[src/rtl/matrix_fill_stream.sv]
`default_nettype none
// =============================================================================
// matrix_fill_stream : streams packed beats into a ROWS x COLS tile, optional transpose
// Revision: 1.0
// =============================================================================
module matrix_fill_stream #(
  parameter int DATA_W     = 4,
  parameter int ROWS       = 2,
  parameter int COLS       = 4,
  parameter int BEAT_ELEMS = 8
) (
  input  logic                              clk,
  input  logic                              rst_n,
  input  logic                              clear_i,
  input  logic                              in_valid_i,
  output logic                              in_ready_o,
  input  logic [BEAT_ELEMS*DATA_W-1:0]      in_data_i,
  input  logic                              in_transpose_i,
  output logic                              out_valid_o,
  input  logic                              out_ready_i,
  output logic [ROWS*COLS*DATA_W-1:0]       out_data_o,
  output logic                              out_transposed_o,
  output logic [15:0]                       tiles_done_o
);

  localparam int c_N      = ROWS * COLS;
  localparam int c_BEATS  = c_N / BEAT_ELEMS;
  localparam int c_CNT_W  = (c_BEATS > 1) ? $clog2(c_BEATS) : 1;
  localparam int c_BEAT_W = BEAT_ELEMS * DATA_W;
  localparam int c_TILE_W = c_N * DATA_W;
  localparam logic [c_CNT_W-1:0] c_LAST_BEAT = c_CNT_W'(c_BEATS - 1);

  localparam logic [0:0] c_ST_FILL = 1'b0;
  localparam logic [0:0] c_ST_FULL = 1'b1;

  logic [0:0]          state_q, state_d;
  logic [c_CNT_W-1:0]  beat_cnt_q, beat_cnt_d;
  logic                in_ready_q, in_ready_d;
  logic                out_valid_q, out_valid_d;
  logic                mode_q, mode_d;
  logic [15:0]         tiles_q, tiles_d;
  logic [c_TILE_W-1:0] storage_q;
  logic [c_TILE_W-1:0] w_trans;
  logic                w_in_fire;
  logic                w_out_fire;
  logic                w_last_beat;

  // clear wins over both handshakes in the same cycle
  assign w_in_fire   = in_valid_i & in_ready_q & ~clear_i;
  assign w_out_fire  = out_valid_q & out_ready_i & ~clear_i;
  assign w_last_beat = (beat_cnt_q == c_LAST_BEAT);

  always_ff @(posedge clk or negedge rst_n) begin
    if (!rst_n) begin
      state_q     <= c_ST_FILL;
      beat_cnt_q  <= '0;
      in_ready_q  <= 1'b0;
      out_valid_q <= 1'b0;
    end else begin
      state_q     <= state_d;
      beat_cnt_q  <= beat_cnt_d;
      in_ready_q  <= in_ready_d;
      out_valid_q <= out_valid_d;
    end
  end

  always_comb begin
    state_d    = state_q;
    beat_cnt_d = beat_cnt_q;
    if (clear_i) begin
      state_d    = c_ST_FILL;
      beat_cnt_d = '0;
    end else begin
      case (state_q)
        c_ST_FILL: begin
          if (w_in_fire) begin
            if (w_last_beat) begin
              beat_cnt_d = '0;
              state_d    = c_ST_FULL;
            end else begin
              beat_cnt_d = beat_cnt_q + c_CNT_W'(1);
            end
          end
        end
        c_ST_FULL: begin
          if (w_out_fire) state_d = c_ST_FILL;
        end
        default: state_d = c_ST_FILL;
      endcase
    end
  end

  // Handshake outputs are registered from the next state to avoid comb paths
  always_comb begin
    in_ready_d  = (state_d == c_ST_FILL);
    out_valid_d = (state_d == c_ST_FULL);
  end

  always_comb begin
    mode_d  = (w_in_fire && (beat_cnt_q == '0)) ? in_transpose_i : mode_q;
    tiles_d = tiles_q + {15'd0, w_out_fire};
  end

  always_ff @(posedge clk or negedge rst_n) begin
    if (!rst_n) begin
      mode_q    <= 1'b0;
      tiles_q   <= '0;
      storage_q <= '0;
    end else begin
      mode_q  <= mode_d;
      tiles_q <= tiles_d;
      for (int b = 0; b < c_BEATS; b++) begin
        if (w_in_fire && (beat_cnt_q == c_CNT_W'(b)))
          storage_q[b*c_BEAT_W +: c_BEAT_W] <= in_data_i;
      end
    end
  end

  // Transposed view: output (r',c') of the COLS x ROWS tile is native (c',r')
  for (genvar r = 0; r < COLS; r++) begin : g_trow
    for (genvar c = 0; c < ROWS; c++) begin : g_tcol
      assign w_trans[(r*ROWS+c)*DATA_W +: DATA_W] = storage_q[(c*COLS+r)*DATA_W +: DATA_W];
    end
  end

  assign in_ready_o       = in_ready_q;
  assign out_valid_o      = out_valid_q;
  assign out_data_o       = mode_q ? w_trans : storage_q;
  assign out_transposed_o = mode_q;
  assign tiles_done_o     = tiles_q;

endmodule
`default_nettype wire
[config.mk]
export PLATFORM = ihp-sg13g2
export DESIGN_NAME = matrix_fill_stream
export DESIGN_NICKNAME = d
export VERILOG_FILES = /design/src/rtl/matrix_fill_stream.sv
export SDC_FILE = /design/constraint.sdc
export NUM_CORES = 1
export LEC_CHECK = 0
export BUFFER_PORTS_ARGS = -buffer_cell sg13g2_buf_2
export CORE_ASPECT_RATIO = 0.5
export CORE_MARGIN = 30
export CORE_UTILIZATION = 30
export DETAILED_ROUTE_END_ITERATION = 10
export HOLD_SLACK_MARGIN = 0.1
export PLACE_DENSITY = 0.54
export SYNTH_ARGS = -nofsm -noshare
export SYNTH_HDL_FRONTEND = slang
export SYNTH_SLANG_ARGS = --single-unit
[constraint.sdc]
create_clock -name clk -period 1.8 [get_ports clk]
set_input_delay 0.36 -clock clk [delete_from_list [all_inputs] [get_ports clk]]
set_output_delay 0.36 -clock clk [all_outputs]
set_load 0.01 [all_outputs]
[ihp-sg13g2_excerpts/config.mk]
# Excerpt of ihp-sg13g2/config.mk
# The design's config.mk overrides what is set with ?=.
export DONT_USE_CELLS += \
sg13g2_lgcp_1 \
sg13g2_sighold \
sg13g2_slgcp_1 \
sg13g2_dfrbp_2
export IO_PLACER_V ?= Metal2
export IO_PLACER_H ?= Metal3
export MIN_ROUTING_LAYER    ?= Metal2
export MAX_ROUTING_LAYER    ?= Metal5
[ihp-sg13g2_excerpts/tech.lef]
# Excerpt of ihp-sg13g2/lef/sg13g2_tech.lef
LAYER Metal1
  TYPE ROUTING ;
  DIRECTION HORIZONTAL ;
  PITCH 0.42 ;
  WIDTH 0.16 ;
END Metal1
LAYER Metal2
  TYPE ROUTING ;
  DIRECTION VERTICAL ;
  PITCH 0.48 ;
  WIDTH 0.20 ;
END Metal2
LAYER Metal3
  TYPE ROUTING ;
  DIRECTION HORIZONTAL ;
  PITCH 0.42 ;
  WIDTH 0.20 ;
END Metal3
LAYER Metal4
  TYPE ROUTING ;
  DIRECTION VERTICAL ;
  PITCH 0.48 ;
  WIDTH 0.20 ;
END Metal4
LAYER Metal5
  TYPE ROUTING ;
  DIRECTION HORIZONTAL ;
  PITCH 0.42 ;
  WIDTH 0.20 ;
END Metal5
# Excerpt of ihp-sg13g2/lef/sg13g2_stdcell.lef
SITE CoreSite
  CLASS CORE ;
  SIZE 0.48 BY 3.78 ;
END CoreSite
[ihp-sg13g2_excerpts/setRC.tcl]
# Excerpt of ihp-sg13g2/setRC.tcl
# Resistance in kohm and capacitance in pF, per um of wire. Final timing uses extracted values instead.
set_layer_rc -layer Metal2 -resistance 2.53519E-03 -capacitance 1.69121E-04
set_layer_rc -layer Metal3 -resistance 1.54329E-03 -capacitance 1.82832E-04
set_layer_rc -layer Metal4 -resistance 6.31424E-04 -capacitance 1.66454E-04
set_layer_rc -layer Metal5 -resistance 6.84051E-04 -capacitance 8.57431E-05
set_wire_rc -signal -resistance 2.07259E-03 -capacitance 1.73072E-04
set_wire_rc -clock -resistance 2.48603E-03 -capacitance 1.44812E-04
[ihp-sg13g2_excerpts/cells.lib]
/* An excerpt, not the whole library; the values are those that the flow read. Cells: for some kinds
   of gate, the type with the most total area after synthesis of run 1. It also covers part of the
   worst setup path after layout of run 1. Delay tables are given for some arcs of that path, cut to
   the rows and columns near its slews and loads. Of an arc's conditions, only those that set its
   delay on the path are kept. Other cells, attributes and tables are omitted. */
/* ihp-sg13g2/lib/sg13g2_stdcell_typ_1p20V_25C.lib */
library (sg13g2_stdcell_typ_1p20V_25C) {
  delay_model : table_lookup;
  capacitive_load_unit (1,pf);
  leakage_power_unit : "1pW";
  time_unit : "1ns";
  voltage_unit : "1V";
  nom_temperature : 25;
  nom_voltage : 1.2;
  operating_conditions (sg13g2_stdcell_typ_1p20V_25C) {
    process : 1;
    temperature : 25;
    voltage : 1.2;
  }
  lu_table_template (TIMING_DELAY_7x7ds1) {
    variable_1 : input_net_transition;
    variable_2 : total_output_net_capacitance;
  }
  cell (sg13g2_buf_1) {
    area : 7.2576;
    cell_leakage_power : 110.317;
    pin (X) {
      direction : "output";
      function : "A";
      timing () {
        related_pin : "A";
        timing_sense : positive_unate;
        timing_type : combinational;
        cell_rise (TIMING_DELAY_7x7ds1) {
          index_1 ("0.0966, 0.174, 0.3294, 0.6408");
          index_2 ("0.039, 0.0648");
          values ( \
            "0.192875, 0.26469", \
            "0.214343, 0.286279", \
            "0.246186, 0.317797", \
            "0.292117, 0.363637" \
          );
        }
      }
    }
    pin (A) {
      direction : "input";
      capacitance : 0.00226339;
      rise_capacitance : 0.00229273;
      fall_capacitance : 0.00223405;
    }
  }
  cell (sg13g2_buf_2) {
    area : 9.072;
    pin (X) {
      direction : "output";
      function : "A";
      timing () {
        related_pin : "A";
        timing_sense : positive_unate;
        timing_type : combinational;
        cell_fall (TIMING_DELAY_7x7ds1) {
          index_1 ("0.0186, 0.0966");
          index_2 ("0.001, 0.0468");
          values ( \
            "0.0610477, 0.122568", \
            "0.0973287, 0.160149" \
          );
        }
      }
    }
    pin (A) {
      direction : "input";
      capacitance : 0.00261926;
      rise_capacitance : 0.002663;
      fall_capacitance : 0.00257552;
    }
  }
  cell (sg13g2_dfrbpq_1) {
    area : 48.9888;
    cell_leakage_power : 510.516;
    pin (Q) {
      direction : "output";
      function : "IQ";
      timing () {
        related_pin : "CLK";
        timing_sense : non_unate;
        timing_type : rising_edge;
        cell_rise (TIMING_DELAY_7x7ds1) {
          index_1 ("0.0186, 0.0966");
          index_2 ("0.0234, 0.039, 0.0648");
          values ( \
            "0.221556, 0.264872, 0.336742", \
            "0.259702, 0.303134, 0.374646" \
          );
        }
      }
    }
    pin (CLK) {
      direction : "input";
      capacitance : 0.00276968;
      rise_capacitance : 0.00296935;
      fall_capacitance : 0.00253673;
    }
    pin (D) {
      direction : "input";
      capacitance : 0.00141962;
      rise_capacitance : 0.00140953;
      fall_capacitance : 0.00142972;
    }
    pin (RESET_B) {
      direction : "input";
      capacitance : 0.00508666;
      rise_capacitance : 0.00509659;
      fall_capacitance : 0.00507838;
    }
    ff (IQ,IQN) {
      clear : "RESET_B'";
      clocked_on : "CLK";
      next_state : "D";
    }
  }
  cell (sg13g2_mux2_1) {
    area : 18.144;
    cell_leakage_power : 246.339;
    pin (X) {
      direction : "output";
      function : "(!S*A0)+(S*A1)";
      timing () {
        related_pin : "S";
        timing_sense : negative_unate;
        timing_type : combinational;
        when : "(A0 * !A1)";
        cell_fall (TIMING_DELAY_7x7ds1) {
          index_1 ("0.0966, 0.174, 0.3294, 0.6408");
          index_2 ("0.001, 0.0234");
          values ( \
            "0.171992, 0.237997", \
            "0.193266, 0.259153", \
            "0.223782, 0.289763", \
            "0.268417, 0.334422" \
          );
        }
      }
    }
    pin (A0) {
      direction : "input";
      capacitance : 0.00278055;
      rise_capacitance : 0.00282301;
      fall_capacitance : 0.00273808;
    }
    pin (A1) {
      direction : "input";
      capacitance : 0.00288461;
      rise_capacitance : 0.0029269;
      fall_capacitance : 0.00284232;
    }
    pin (S) {
      direction : "input";
      capacitance : 0.00505031;
      rise_capacitance : 0.00509659;
      fall_capacitance : 0.00500403;
    }
  }
  cell (sg13g2_xnor2_1) {
    area : 14.5152;
    cell_leakage_power : 194.767;
    pin (Y) {
      direction : "output";
      function : "!(A^B)";
    }
    pin (A) {
      direction : "input";
      capacitance : 0.00562179;
      rise_capacitance : 0.00565498;
      fall_capacitance : 0.0055886;
    }
    pin (B) {
      direction : "input";
      capacitance : 0.00508831;
      rise_capacitance : 0.00510961;
      fall_capacitance : 0.00506701;
    }
  }
}
== Word-level counts from Yosys, hierarchy flattened ==
Cells that the tools add are included.
Word-level totals
  register bits after elaboration: 52
  bits of input ports: 38
  output and inout bits: 51
  word-level logic and storage cells: 30
Cells by class
  $add $sub $neg: 2
  equality and inequality tests: 1
  muxes and demuxes: 10
  bitwise logic cells: 8
  reductions and logical operators: 3
Operator list (count)
  28-bit 2-to-1 mux: 1
  16-bit by 1-bit adder with 16-bit output: 1
  1-bit 2-to-1 mux: 8
  1-bit bitwise AND: 4
  1-bit inverter: 4
  2-bit inequality test, second input constant: 1
  1-bit one-hot mux with 2 select lines: 1
  2-bit AND reduction: 1
  2-bit nonzero test: 1
  1-bit adder, second input constant: 1
  1-bit logical AND: 1

== Logic depth before layout (Yosys ltp) ==
Gate-level depths: netlist of run 1.
  depth in word-level cells: 6
  mapped depth: 5
  mapped depth without buffers: 4

== Worst setup path before layout of run 1 ==
Ideal clock, no wire load.
  path type: input-to-reg
  start: in clear_i
  end: reg tiles_q[12] (netlist: tiles_done_o[12])
  library setup time: 0.123 ns
  arrival time: 1.098 ns
  data required time: 1.677 ns
  setup slack: 0.579 ns
  cell stages on the path: 4
  buffers on the path: 0
  path through: nand3b_1 > nor4_2 > nand4_1 > xnor2_1
Between the ends
  cells in the longest elaborated chain, start to end: 3
RTL lines
  from (decl): line 14  | input logic clear_i,
  1-bit inverter: line 50  | assign w_out_fire = out_valid_q & out_ready_i & ~clear_i;
  1-bit bitwise AND: line 50
  16-bit by 1-bit adder with 16-bit output: line 101  | tiles_d = tiles_q + {15'd0, w_out_fire};
  via tiles_d[12]: line 41  | logic [15:0] tiles_q, tiles_d;
  to (signal assigned): line 111  | tiles_q <= tiles_d;
  to (decl): line 41
The timed path passes the listed nets, and every way through them passes these cells.
A chain may end at the register's enable or synchronous reset.

== Final worst setup path of run 1 ==
  start: reg mode_q (netlist: out_transposed_o)
  end: out out_data_o[10]
Between the ends
  cells in the longest elaborated chain, start to end: 1
RTL lines
  from (decl): line 40  | logic mode_q, mode_d;
  from (signal assigned): line 110  | mode_q <= mode_d;
  28-bit 2-to-1 mux: line 128  | assign out_data_o = mode_q ? w_trans : storage_q;
  to (decl): line 21  | output logic [ROWS*COLS*DATA_W-1:0] out_data_o,
No other way between the ends.

== The excerpt's cells in the synthesized netlist of run 1 ==
Instances and area
  dfrbpq_1: count 51, area of all instances 2498.4 um2
  mux2_1: count 57, area of all instances 1034.2 um2
  xnor2_1: count 14, area of all instances 203.2 um2
  buf_1: count 15, area of all instances 108.9 um2
  types not in the excerpt (11): count 33, area of all instances 317.5 um2
  all cells: count 170, area of all instances 4162.2 um2

== Slew, load and delay along the final worst setup path of run 1 ==
With extracted wires. A load is pins plus wire; the timer also models wire resistance, so a delay can differ from the table's value at that load.
Start of the path
  path type: reg-to-output
  clock arrival at the launching flip-flop: 0.1724 ns
Arc by arc
  dfrbpq_1: pins CLK->Q, edge in and out rise->rise, wire delay to the input 0.0000 ns, input slew 0.0297 ns, load 0.0440 pF, arc delay 0.2841 ns
  buf_1: pins A->X, edge in and out rise->rise, wire delay to the input 0.0002 ns, input slew 0.1832 ns, load 0.0506 pF, arc delay 0.2481 ns
  mux2_1: pins S->X, edge in and out rise->fall, wire delay to the input 0.0007 ns, input slew 0.2111 ns, load 0.0045 pF, arc delay 0.2109 ns
  buf_2: pins A->X, edge in and out fall->fall, wire delay to the input 0.0000 ns, input slew 0.0391 ns, load 0.0142 pF, arc delay 0.0883 ns
End of the path
  arrival time: 1.0050 ns
  data required time: 1.4400 ns
  setup slack: 0.4350 ns

==> out/qor.yml, run 1 <==
place_congestion: 0.492
antenna_found_initial: 0
layout.nets: 310
synth-seq-cells: 51
ys_top_cells_by_area: "dfrbpq_1, mux2_1, xnor2_1"
status: "finished, final reports clean"
cts_tree: "done"
slowest_stage: "dfrbpq_1"
routed_wirelength_mm: 9.13
hold_path.class: "reg -> reg"
synth_nets: 208
drv_fanout: 0
globalRoutemetal3Util: 0.0501
area_delta_synth_final_pct: 25.5
fin_skew_ns: 0.00192
critPathCaptureType: "primary output"
muxShareOfSynthArea: 0.248
synth_comb_area_leader: "multiplexers"
initial_core_util: 0.316
grt_pass1_wl_mm: 13.3
drcViolationCount: 0
via_per_inst: 5.42
track_usage: 0.0382
cp-start-kind: "flip-flop"
power.switching_mw: 0.601
grt_pass1_vias: 1799
die_h_um: 143
p_int_mw: 2.47
path_clk_slew_ns: 0.03
ys_types: 15
vdd_drop_max_mv: 2.67
hold_buffers: 0
antennaDiodeCount: 0
drive_gt1_frac: 0.364
use_metal4: 0
critPathTopFamily: "buffers and inverters"
yosys.area_share.simple: 0.0654
setup_tns_ns: 0
ys_seq_area_frac: 0.600
maxCapViolCount: 0
p_sw_frac: 0.196
clkPwrFrac: 0.211
finalHoldViolations: 0
overflow: 0
crit_fanout: 8
synth_xor_area_frac: 0.0558
synth_compound_gate_area_share: 0
synth.most_common_cell: "mux2_1"
die_x_um: 227
rows: 21
die_area_um2: 32500
nWellTaps: 0
synthCells: 170
synth_area_leader_cell: "dfrbpq_1"
crit_chain: "buf_1 -> mux2_1 -> buf_2"
ys_warn_count: 1
synth_common_cells: "mux2_1, dfrbpq_1, buf_1"
worstMarginPinSlew_ns: 0.280
whs_ns: 0.280
synth_area_per_cell_um2: 24.5
io_pins: 89
grt.busiest_layer: "Metal2"
port_buffers: 88
worstPathArrival_ns: 1.00
ys.flop_type: "dfrbpq_1"
cts_resized: 0
rsz0062_at_grt: "no"
cts.sinks: 51
fin_crit_ns: 1.36
antenna_left: 0
critPathMaxStageDelay_ns: 0.28
clk_path_buf_depth: 2
h-tree-depth: 3
yosysTopAreaCellShare: 0.600
post_cts.repair.setup_buffers: 0
max-slew-margin-rel: 0.888
cp_data_required_time_ns: 1.44
p_comb_frac: 0.189
min_period_over_period: 0.758
globalRoutemetal2Util: 0.110
wl_per_cell_um: 33.2
synth_area_um2: 4160
grt_max_degree: 9
firstDrtPassIters: 3
critPathKind: "reg -> out"
fmax_mhz: 733
setup_violations: 0
fp.coreArea_um2: 13200
leakage_nw: 531
num_vias: 1490
cp_num_buf_inv: 2
final-max-slew-violation-count: 0
cts_buffers: 9
hpwlAfterDp_mm: 7.62
clk_latency_ns: 0.17
sequentialPowerShare: 0.600
drtIter0Drc: 51
power_density_nw_per_um2: 588
root_buffer: "buf_8"
## metal layers
metal / wire length, µm / up-vias
Metal1: - / 833
Metal2: 6120 / 657
Metal3: 3010 / 0
Metal4: 0 / 0
Metal5: 0 / -
## logic make-up after synthesis
kind of cell / Yosys count
AND/OR/NAND/NOR: 28
buffers and inverters: 18
XOR/XNOR: 16
flip-flops: 51
multiplexers: 57
## stage by stage
| step | total power [mW] | setup slack (ns) | instances | util | cell area [µm²] |
|---|---|---|---|---|---|
| after detailed placement | 2.46 | 0.344 | 261 | 0.378 | 4980 |
| after CTS | 3.12 | 0.383 | 275 | 0.396 | 5220 |
| after global placement | 2.45 | 0.380 | 261 | 0.378 | 4980 |
| after floorplan | 2.17 | 0.579 | 170 | - | 4160 |
| after global routing | 3.20 | 0.343 | 275 | 0.396 | 5220 |
| final | 3.07 | 0.435 | 275 | 0.396 | 5220 |
## final timing paths
check                                              from                          to  slack [ns]  cells past startpoint
setup / recovery           out_transposed_o$_DFFE_PN0P_              out_data_o[10]        0.44                      3
hold / removal               tiles_done_o[15]$_DFF_PN0_  tiles_done_o[15]$_DFF_PN0_        0.28                      1
setup reg to reg                  out_valid_o$_DFF_PN0_  tiles_done_o[12]$_DFF_PN0_        0.61                      4
hold reg to reg              tiles_done_o[15]$_DFF_PN0_  tiles_done_o[15]$_DFF_PN0_        0.28                      1
max in group asynchronous                         rst_n   tiles_done_o[1]$_DFF_PN0_        0.92                      3
min in group asynchronous                         rst_n   storage_q[29]$_DFFE_PN0P_        0.42                      1
## placed cells by master, fill, tap and decap left out
master and n:
xnor2_1 14, nor2_1 4, nor3_2 1, nand3_1 6, nand4_1 4, dfrbpq_1 51, buf_8 9, nor4_2 1
inv_1 8, nand2_1 6, buf_2 89, nand3b_1 2, nand2b_1 3, mux2_1 57, nor4_1 1, buf_1 17
xor2_1 2
## flip-flops by register name (all words and copies together) (netlist names)
signal and flops:
storage_q 32, in_ready_o 1, out_valid_o 1, out_transposed_o 1, tiles_done_o 16
## power by group through the flow
| stage | clock, mW | sequential [mW] | combinational, mW |
|---|---|---|---|
| 2_1_floorplan | 0 | 1.84 | 0.331 |
| 3_3_place_gp | 0 | 1.85 | 0.601 |
| 3_5_place_dp | 0 | 1.86 | 0.601 |
| 4_1_cts | 0.669 | 1.85 | 0.604 |
| 5_1_grt | 0.704 | 1.86 | 0.640 |
| 6_report | 0.647 | 1.84 | 0.580 |
## cell type report
| type | instances | area, µm² |
|---|---|---|
| Clock inverter | 5 | 27.2 |
| Sequential cell | 51 | 2500 |
| Timing Repair Buffer | 106 | 931 |
| Inverter | 3 | 16.3 |
| Fill cell | 806 | 7960 |
| Clock buffer | 9 | 212 |
| Multi-Input combinational cell | 101 | 1540 |
(Power assumes the default switching activity.)
==> run 2, diff against run 1 <==
Settings changed: PLACE_DENSITY 0.54 to 0.56.
Clock period 1.8 ns to 1.1 ns, I/O delays scaled along.
==> run 2 against run 1 <==
Effect of this change: worst hold slack got worse by 0.044 ns; clock-buffer cell count stayed put; first-iteration DRC count unchanged; sequential cell count unchanged.
==> out/qor.yml, run 2 (synthesized netlist as in run 1, its figures left out) <==
routed_wirelength_mm: 9.23  # was 9.13 mm
whs_ns: 0.236  # was 0.280 ns
die_x_um: 227  # unchanged
antennaDiodeCount: 0  # unchanged
layout.nets: 324  # was 310
die_area_um2: 32500  # unchanged
drcViolationCount: 0  # unchanged
port_buffers: 88  # unchanged
finalHoldViolations: 0  # unchanged
cts_buffers: 9  # unchanged
overflow: 0  # unchanged
root_buffer: "buf_8"  # unchanged
p_comb_frac: 0.198  # was 0.189
antenna_found_initial: 0  # unchanged
clkPwrFrac: 0.209  # was 0.211
clk_path_buf_depth: 2  # unchanged
grt_pass1_vias: 1676  # was 1,799
status: "finished, final reports clean"  # unchanged
clk_latency_ns: 0.17  # about the same
max-slew-margin-rel: 0.909  # was 0.888
power.switching_mw: 1.01  # was 0.601 mW
cts.sinks: 51  # unchanged
die_h_um: 143  # unchanged
p_sw_frac: 0.198  # was 0.196
cts_tree: "done"  # unchanged
antenna_left: 0  # unchanged
track_usage: 0.0376  # was 0.0382
rsz0062_at_grt: "no"  # unchanged
setup_violations: 0  # unchanged
worstPathArrival_ns: 1.09  # was 1.00 ns
fin_skew_ns: 0.00378  # was 0.00192 ns
final_cell_mix: "buf_2, mux2_1, dfrbpq_1"  # unchanged
p_int_mw: 4.08  # was 2.47 mW
area_delta_synth_final_pct: 29.7  # was 25.5%
hold_path.class: "in -> reg"  # was reg -> reg
largest_reg_flops: 32  # unchanged
top_register: "storage_q"  # unchanged
num_vias: 1554  # was 1,490
critPathKind: "reg -> reg"  # was reg -> out
crit_fanout: 6  # was 8
vdd_drop_max_mv: 9.70  # was 2.67 mV
wl_metal3_mm: 3.21  # was 3.01 mm
final_common_cell: "buf_2"  # unchanged
cp_data_required_time_ns: 1.16  # was 1.44 ns
maxCapViolCount: 0  # unchanged
final-max-slew-violation-count: 0  # unchanged
wl_metal4_um: 37  # was 0 µm
wl_per_cell_um: 32.0  # was 33.2 µm
drv_fanout: 0  # unchanged
drive_gt1_frac: 0.398  # was 0.364
metal2Wirelength_mm: 5.99  # was 6.12 mm
power_density_nw_per_um2: 942  # was 588 nW/µm²
via_per_inst: 5.38  # was 5.42
cp-start-kind: "flip-flop"  # unchanged
worstMarginPinSlew_ns: 0.228  # was 0.280 ns
highest_layer: "Metal4"  # was Metal3
leakage_nw: 523  # was 531 nW
fmax_mhz: 971
path_clk_slew_ns: 0.03  # about the same
initial_core_util: 0.316  # unchanged
min_period_over_period: 0.937
sequentialPowerShare: 0.593  # was 0.600
grt_pass1_wl_mm: 12.9  # was 13.3 mm
grt_max_degree: 9  # unchanged
nWellTaps: 0  # unchanged
firstDrtPassIters: 4  # was 3
h-tree-depth: 3  # unchanged
drtIter0Drc: 51  # unchanged
io_pins: 89  # unchanged
hpwlAfterDp_mm: 7.70  # was 7.62 mm
place_congestion: 0.517  # was 0.492
rows: 21  # unchanged
pre_cts_slack_ns: -0.0510  # was 0.344 ns
setup_tns_ns: 0  # unchanged
fin_crit_ns: 1.03
critPathCaptureType: "flip-flop"  # was primary output
fp.coreArea_um2: 13200  # unchanged
setup_slack_ns: 0.0698  # was 0.435 ns
run 2: cell types whose count changed in the layout (fill, tap and decap cells not counted), sizes merged:
cell / delta
buf: +14
run 2: what timing repair did:
item                                    4_1_cts  5_1_grt
setup buffers                                 0        4
endpoints found under the setup margin       21       18
gates resized for setup                       2        5
hold buffers                                  0        0
hold endpoints to repair                      0        0
pin swaps                                     0        1
run 2: critical path, cell delays in order, from the launching register on:
cell and delay, ns:
dfrbpq_2 0.19, nand3b_1 0.10, buf_4 0.11, nor4_2 0.14, buf_2 0.13, nand4_1 0.13
xnor2_1 0.11
run 2: layer usage:
metal   GRT usage  up-vias
Metal5          0        -
Metal1          -      871
Metal3     0.0497        2
Metal4          0        0
Metal2      0.108      681
run 2: worst paths after layout:
kind / endpoint / start / cells past startpoint / slack (ns)
worst max-delay path: tiles_done_o[12]$_DFF_PN0_ / out_valid_o$_DFF_PN0_ / 6 / 0.07
worst min-delay path: storage_q[13]$_DFFE_PN0P_ / in_data_i[13] / 2 / 0.24
worst max register to register: tiles_done_o[12]$_DFF_PN0_ / out_valid_o$_DFF_PN0_ / 6 / 0.07
worst min register to register: tiles_done_o[15]$_DFF_PN0_ / tiles_done_o[15]$_DFF_PN0_ / 1 / 0.29
max in group asynchronous: storage_q[18]$_DFFE_PN0P_ / rst_n / 2 / 0.51
min in group asynchronous: storage_q[13]$_DFFE_PN0P_ / rst_n / 1 / 0.29
run 2: cell type report:
| class | count | area, µm² |
|---|---|---|
| flip-flops and latches | 51 | 2500 |
| repair buffers | 120 | 1100 |
| inverters | 3 | 16.3 |
| fillers | 797 | 7780 |
| multi-input cells | 101 | 1540 |
| clock inverters | 5 | 27.2 |
| clock buffers | 9 | 212 |
run 2: through the flow:
step / std cells / cell area, µm² / util / total power [mW]
finish: 289 / 5400 / 0.410 / 5.09
CTS: 285 / 5350 / 0.406 / 5.15
global route: 289 / 5400 / 0.410 / 5.30
floorplan: 170 / 4160 / - / 3.55
global placement: 271 / 5110 / 0.387 / 4.03
detailed placement: 271 / 5110 / 0.387 / 4.05
run 2: power by group through the flow:
stage               logic, mW  registers, mW  clock network (mW)
global placement         1.00           3.03                   0
floorplan               0.542           3.00                   0
finish                   1.01           3.02                1.07
global route             1.09           3.04                1.16
detailed placement       1.01           3.04                   0
CTS                      1.02           3.02                1.11
==> run 3, diff against run 2 <==
Clock period 1.1 ns to 0.9 ns, I/O delays scaled along.
==> run 3 against run 2 <==
Effect of this change: the run now ends with setup timing unresolved; highest routed layer unchanged; largest cell class unchanged; register-to-register slack got worse by 0.13 ns; critical endpoint is now out_data_o[19]; sequential cell count unchanged; final area rose by 5.4%.
==> out/qor.yml, run 3 (synthesized netlist as in run 1, its figures left out) <==
hold_path.class: "in -> reg"  # unchanged
drive_gt1_frac: 0.407  # was 0.398
nWellTaps: 0  # unchanged
maxCapViolCount: 0  # unchanged
wl_per_cell_um: 31.1  # was 32.0 µm
port_buffers: 88  # unchanged
postLayoutCellArea_um2: 5690  # was 5400 µm²
routed_wirelength_mm: 9.47  # was 9.23 mm
cts.sinks: 51  # unchanged
worstMarginPinSlew_ns: 0.215  # was 0.228 ns
io_pins: 89  # unchanged
cp-start-kind: "flip-flop"  # unchanged
drv_fanout: 0  # unchanged
rsz0062_at_grt: "yes"  # was no
power_density_nw_per_um2: 1110  # was 942 nW/µm²
grt_max_degree: 9  # unchanged
h-tree-depth: 3  # unchanged
critPathCaptureType: "primary output"  # was flip-flop
critPathMaxStageDelay_ns: 0.25  # was 0.19 ns
cts_tree: "done"  # unchanged
area_delta_synth_final_pct: 36.7  # was 29.7%
die_h_um: 143  # unchanged
placed_area_um2: 5340  # was 5110 µm²
setup_violations: 34  # was 0
finalPower_mw: 6.32  # was 5.09 mW
critPathKind: "reg -> out"  # was reg -> reg
finalHoldViolations: 0  # unchanged
fp.coreArea_um2: 13200  # unchanged
antenna_left: 0  # unchanged
fillCellCount: 811  # was 797
firstDrtPassIters: 4  # unchanged
cts_buffers: 9  # unchanged
max-slew-margin-rel: 0.914  # was 0.909
place_congestion: 0.497  # was 0.517
fin_skew_ns: 0.00186  # was 0.00378 ns
antennaDiodeCount: 0  # unchanged
min_period_over_period: 1.07
drcViolationCount: 0  # unchanged
overflow: 0  # unchanged
largest_reg_flops: 32  # unchanged
slowest_stage: "dfrbpq_2"  # unchanged
initial_core_util: 0.316  # unchanged
drtIter0Drc: 46  # was 51
clk_path_buf_depth: 2  # unchanged
hpwlAfterDp_mm: 7.99  # was 7.70 mm
cp_data_required_time_ns: 0.72  # was 1.16 ns
failed_checks: "setup timing"
rows: 21  # unchanged
pre_cts_slack_ns: -0.134  # was -0.0510 ns
leakage_nw: 505  # was 523 nW
via_per_inst: 5.25  # was 5.38
crit_chain: "buf_8 -> mux2_1 -> buf_2"  # was nand3b_1 -> buf_4 -> nor4_2 -> buf_2 -> nand4_1 -> xnor2_1
crit_fanout: 7  # was 6
whs_ns: 0.199  # was 0.236 ns
setup_slack_ns: -0.0655  # was 0.0698 ns
status: "finished with violations"  # was finished, final reports clean
final-max-slew-violation-count: 0  # unchanged
clk_latency_ns: 0.17  # about the same
final_common_cell: "buf_2"  # unchanged
die_area_um2: 32500  # unchanged
worstPathArrival_ns: 0.79  # was 1.09 ns
grt_pass1_vias: 1801  # was 1,676
fin_util: 0.432  # was 0.410
grt_pass1_wl_mm: 13.7  # was 12.9 mm
top_register: "storage_q"  # unchanged
vdd_drop_max_mv: 9.31  # was 9.70 mV
final_cell_mix: "buf_2, mux2_1, dfrbpq_1"  # unchanged
path_clk_slew_ns: 0.03  # about the same
fmax_mhz: 1040
die_x_um: 227  # unchanged
num_vias: 1601  # was 1,554
antenna_found_initial: 0  # unchanged
root_buffer: "buf_8"  # unchanged
fin_crit_ns: 0.966
hold_buffers: 0  # unchanged
track_usage: 0.0389  # was 0.0376
layout.nets: 340  # was 324
## run 3: cell types whose count changed in the layout (fill, tap and decap cells not counted)
cell | previous run | this run
nand2_2 | 0 | 3
nor2_2 | 0 | 2
buf_4 | 6 | 3
buf_1 | 18 | 30
buf_2 | 95 | 92
nand2_1 | 6 | 3
buf_16 | 0 | 1
nor2_1 | 4 | 2
buf_8 | 10 | 19
## run 3: path summary, 6_finish.rpt
kind,end,slack [ns],startpoint,cells past startpoint
setup / recovery,out_data_o[19],-0.07,out_transposed_o$_DFFE_PN0P_,3
hold / removal,storage_q[0]$_DFFE_PN0P_,0.20,in_data_i[0],2
setup reg to reg,tiles_done_o[15]$_DFF_PN0_,-0.06,out_valid_o$_DFF_PN0_,6
hold reg to reg,tiles_done_o[15]$_DFF_PN0_,0.29,tiles_done_o[15]$_DFF_PN0_,1
max in group asynchronous,tiles_done_o[5]$_DFF_PN0_,0.40,rst_n,2
min in group asynchronous,tiles_done_o[2]$_DFF_PN0_,0.22,rst_n,1
## run 3: cell type report
cell class / count / area [µm²] / share of cell area
sequential: 51 / 2500 / 0.440
multi-input combinational: 101 / 1560 / 0.274
timing repair buffer: 136 / 1380 / 0.242
clock buffer: 9 / 212 / 0.0373
clock inverter: 5 / 27.2 / 0.00478
inverter: 3 / 16.3 / 0.00287
## run 3: report_power, final
group	switching, mW	internal, mW	total (mW)
Sequential	0.152	3.51	3.66
Clock	0.555	0.753	1.31
Combinational	0.544	0.806	1.35
## run 3: routing by layer
layer   track usage  share of wire  up-vias  wire (µm)
Metal5            0              0        -          0
Metal4            0         0.0013        0         12
Metal3       0.0499           0.33        5       3110
Metal2        0.114           0.67      698       6350
Metal1            -              -      898          -
## run 3: worst max-delay path, delay by kind of cell, from the launching register on
| kind | cells | cell delay [ns] |
|---|---|---|
| flip-flops | 1 | 0.25 |
| buffers and inverters | 2 | 0.20 |
| multiplexers | 1 | 0.16 |
## run 3: repair_timing
item	4_1_cts	5_1_grt
pin swaps	1	2
resized for setup	11	3
setup endpoints to repair	32	39
setup buffers	3	2
## run 3: stage by stage
step	cells	TNS [ns]
after CTS	303	-2.26
after global placement	286	-1.61
after detailed placement	286	-1.78
after global routing	305	-3.44
after floorplan	170	-0.354
final	305	-1.54
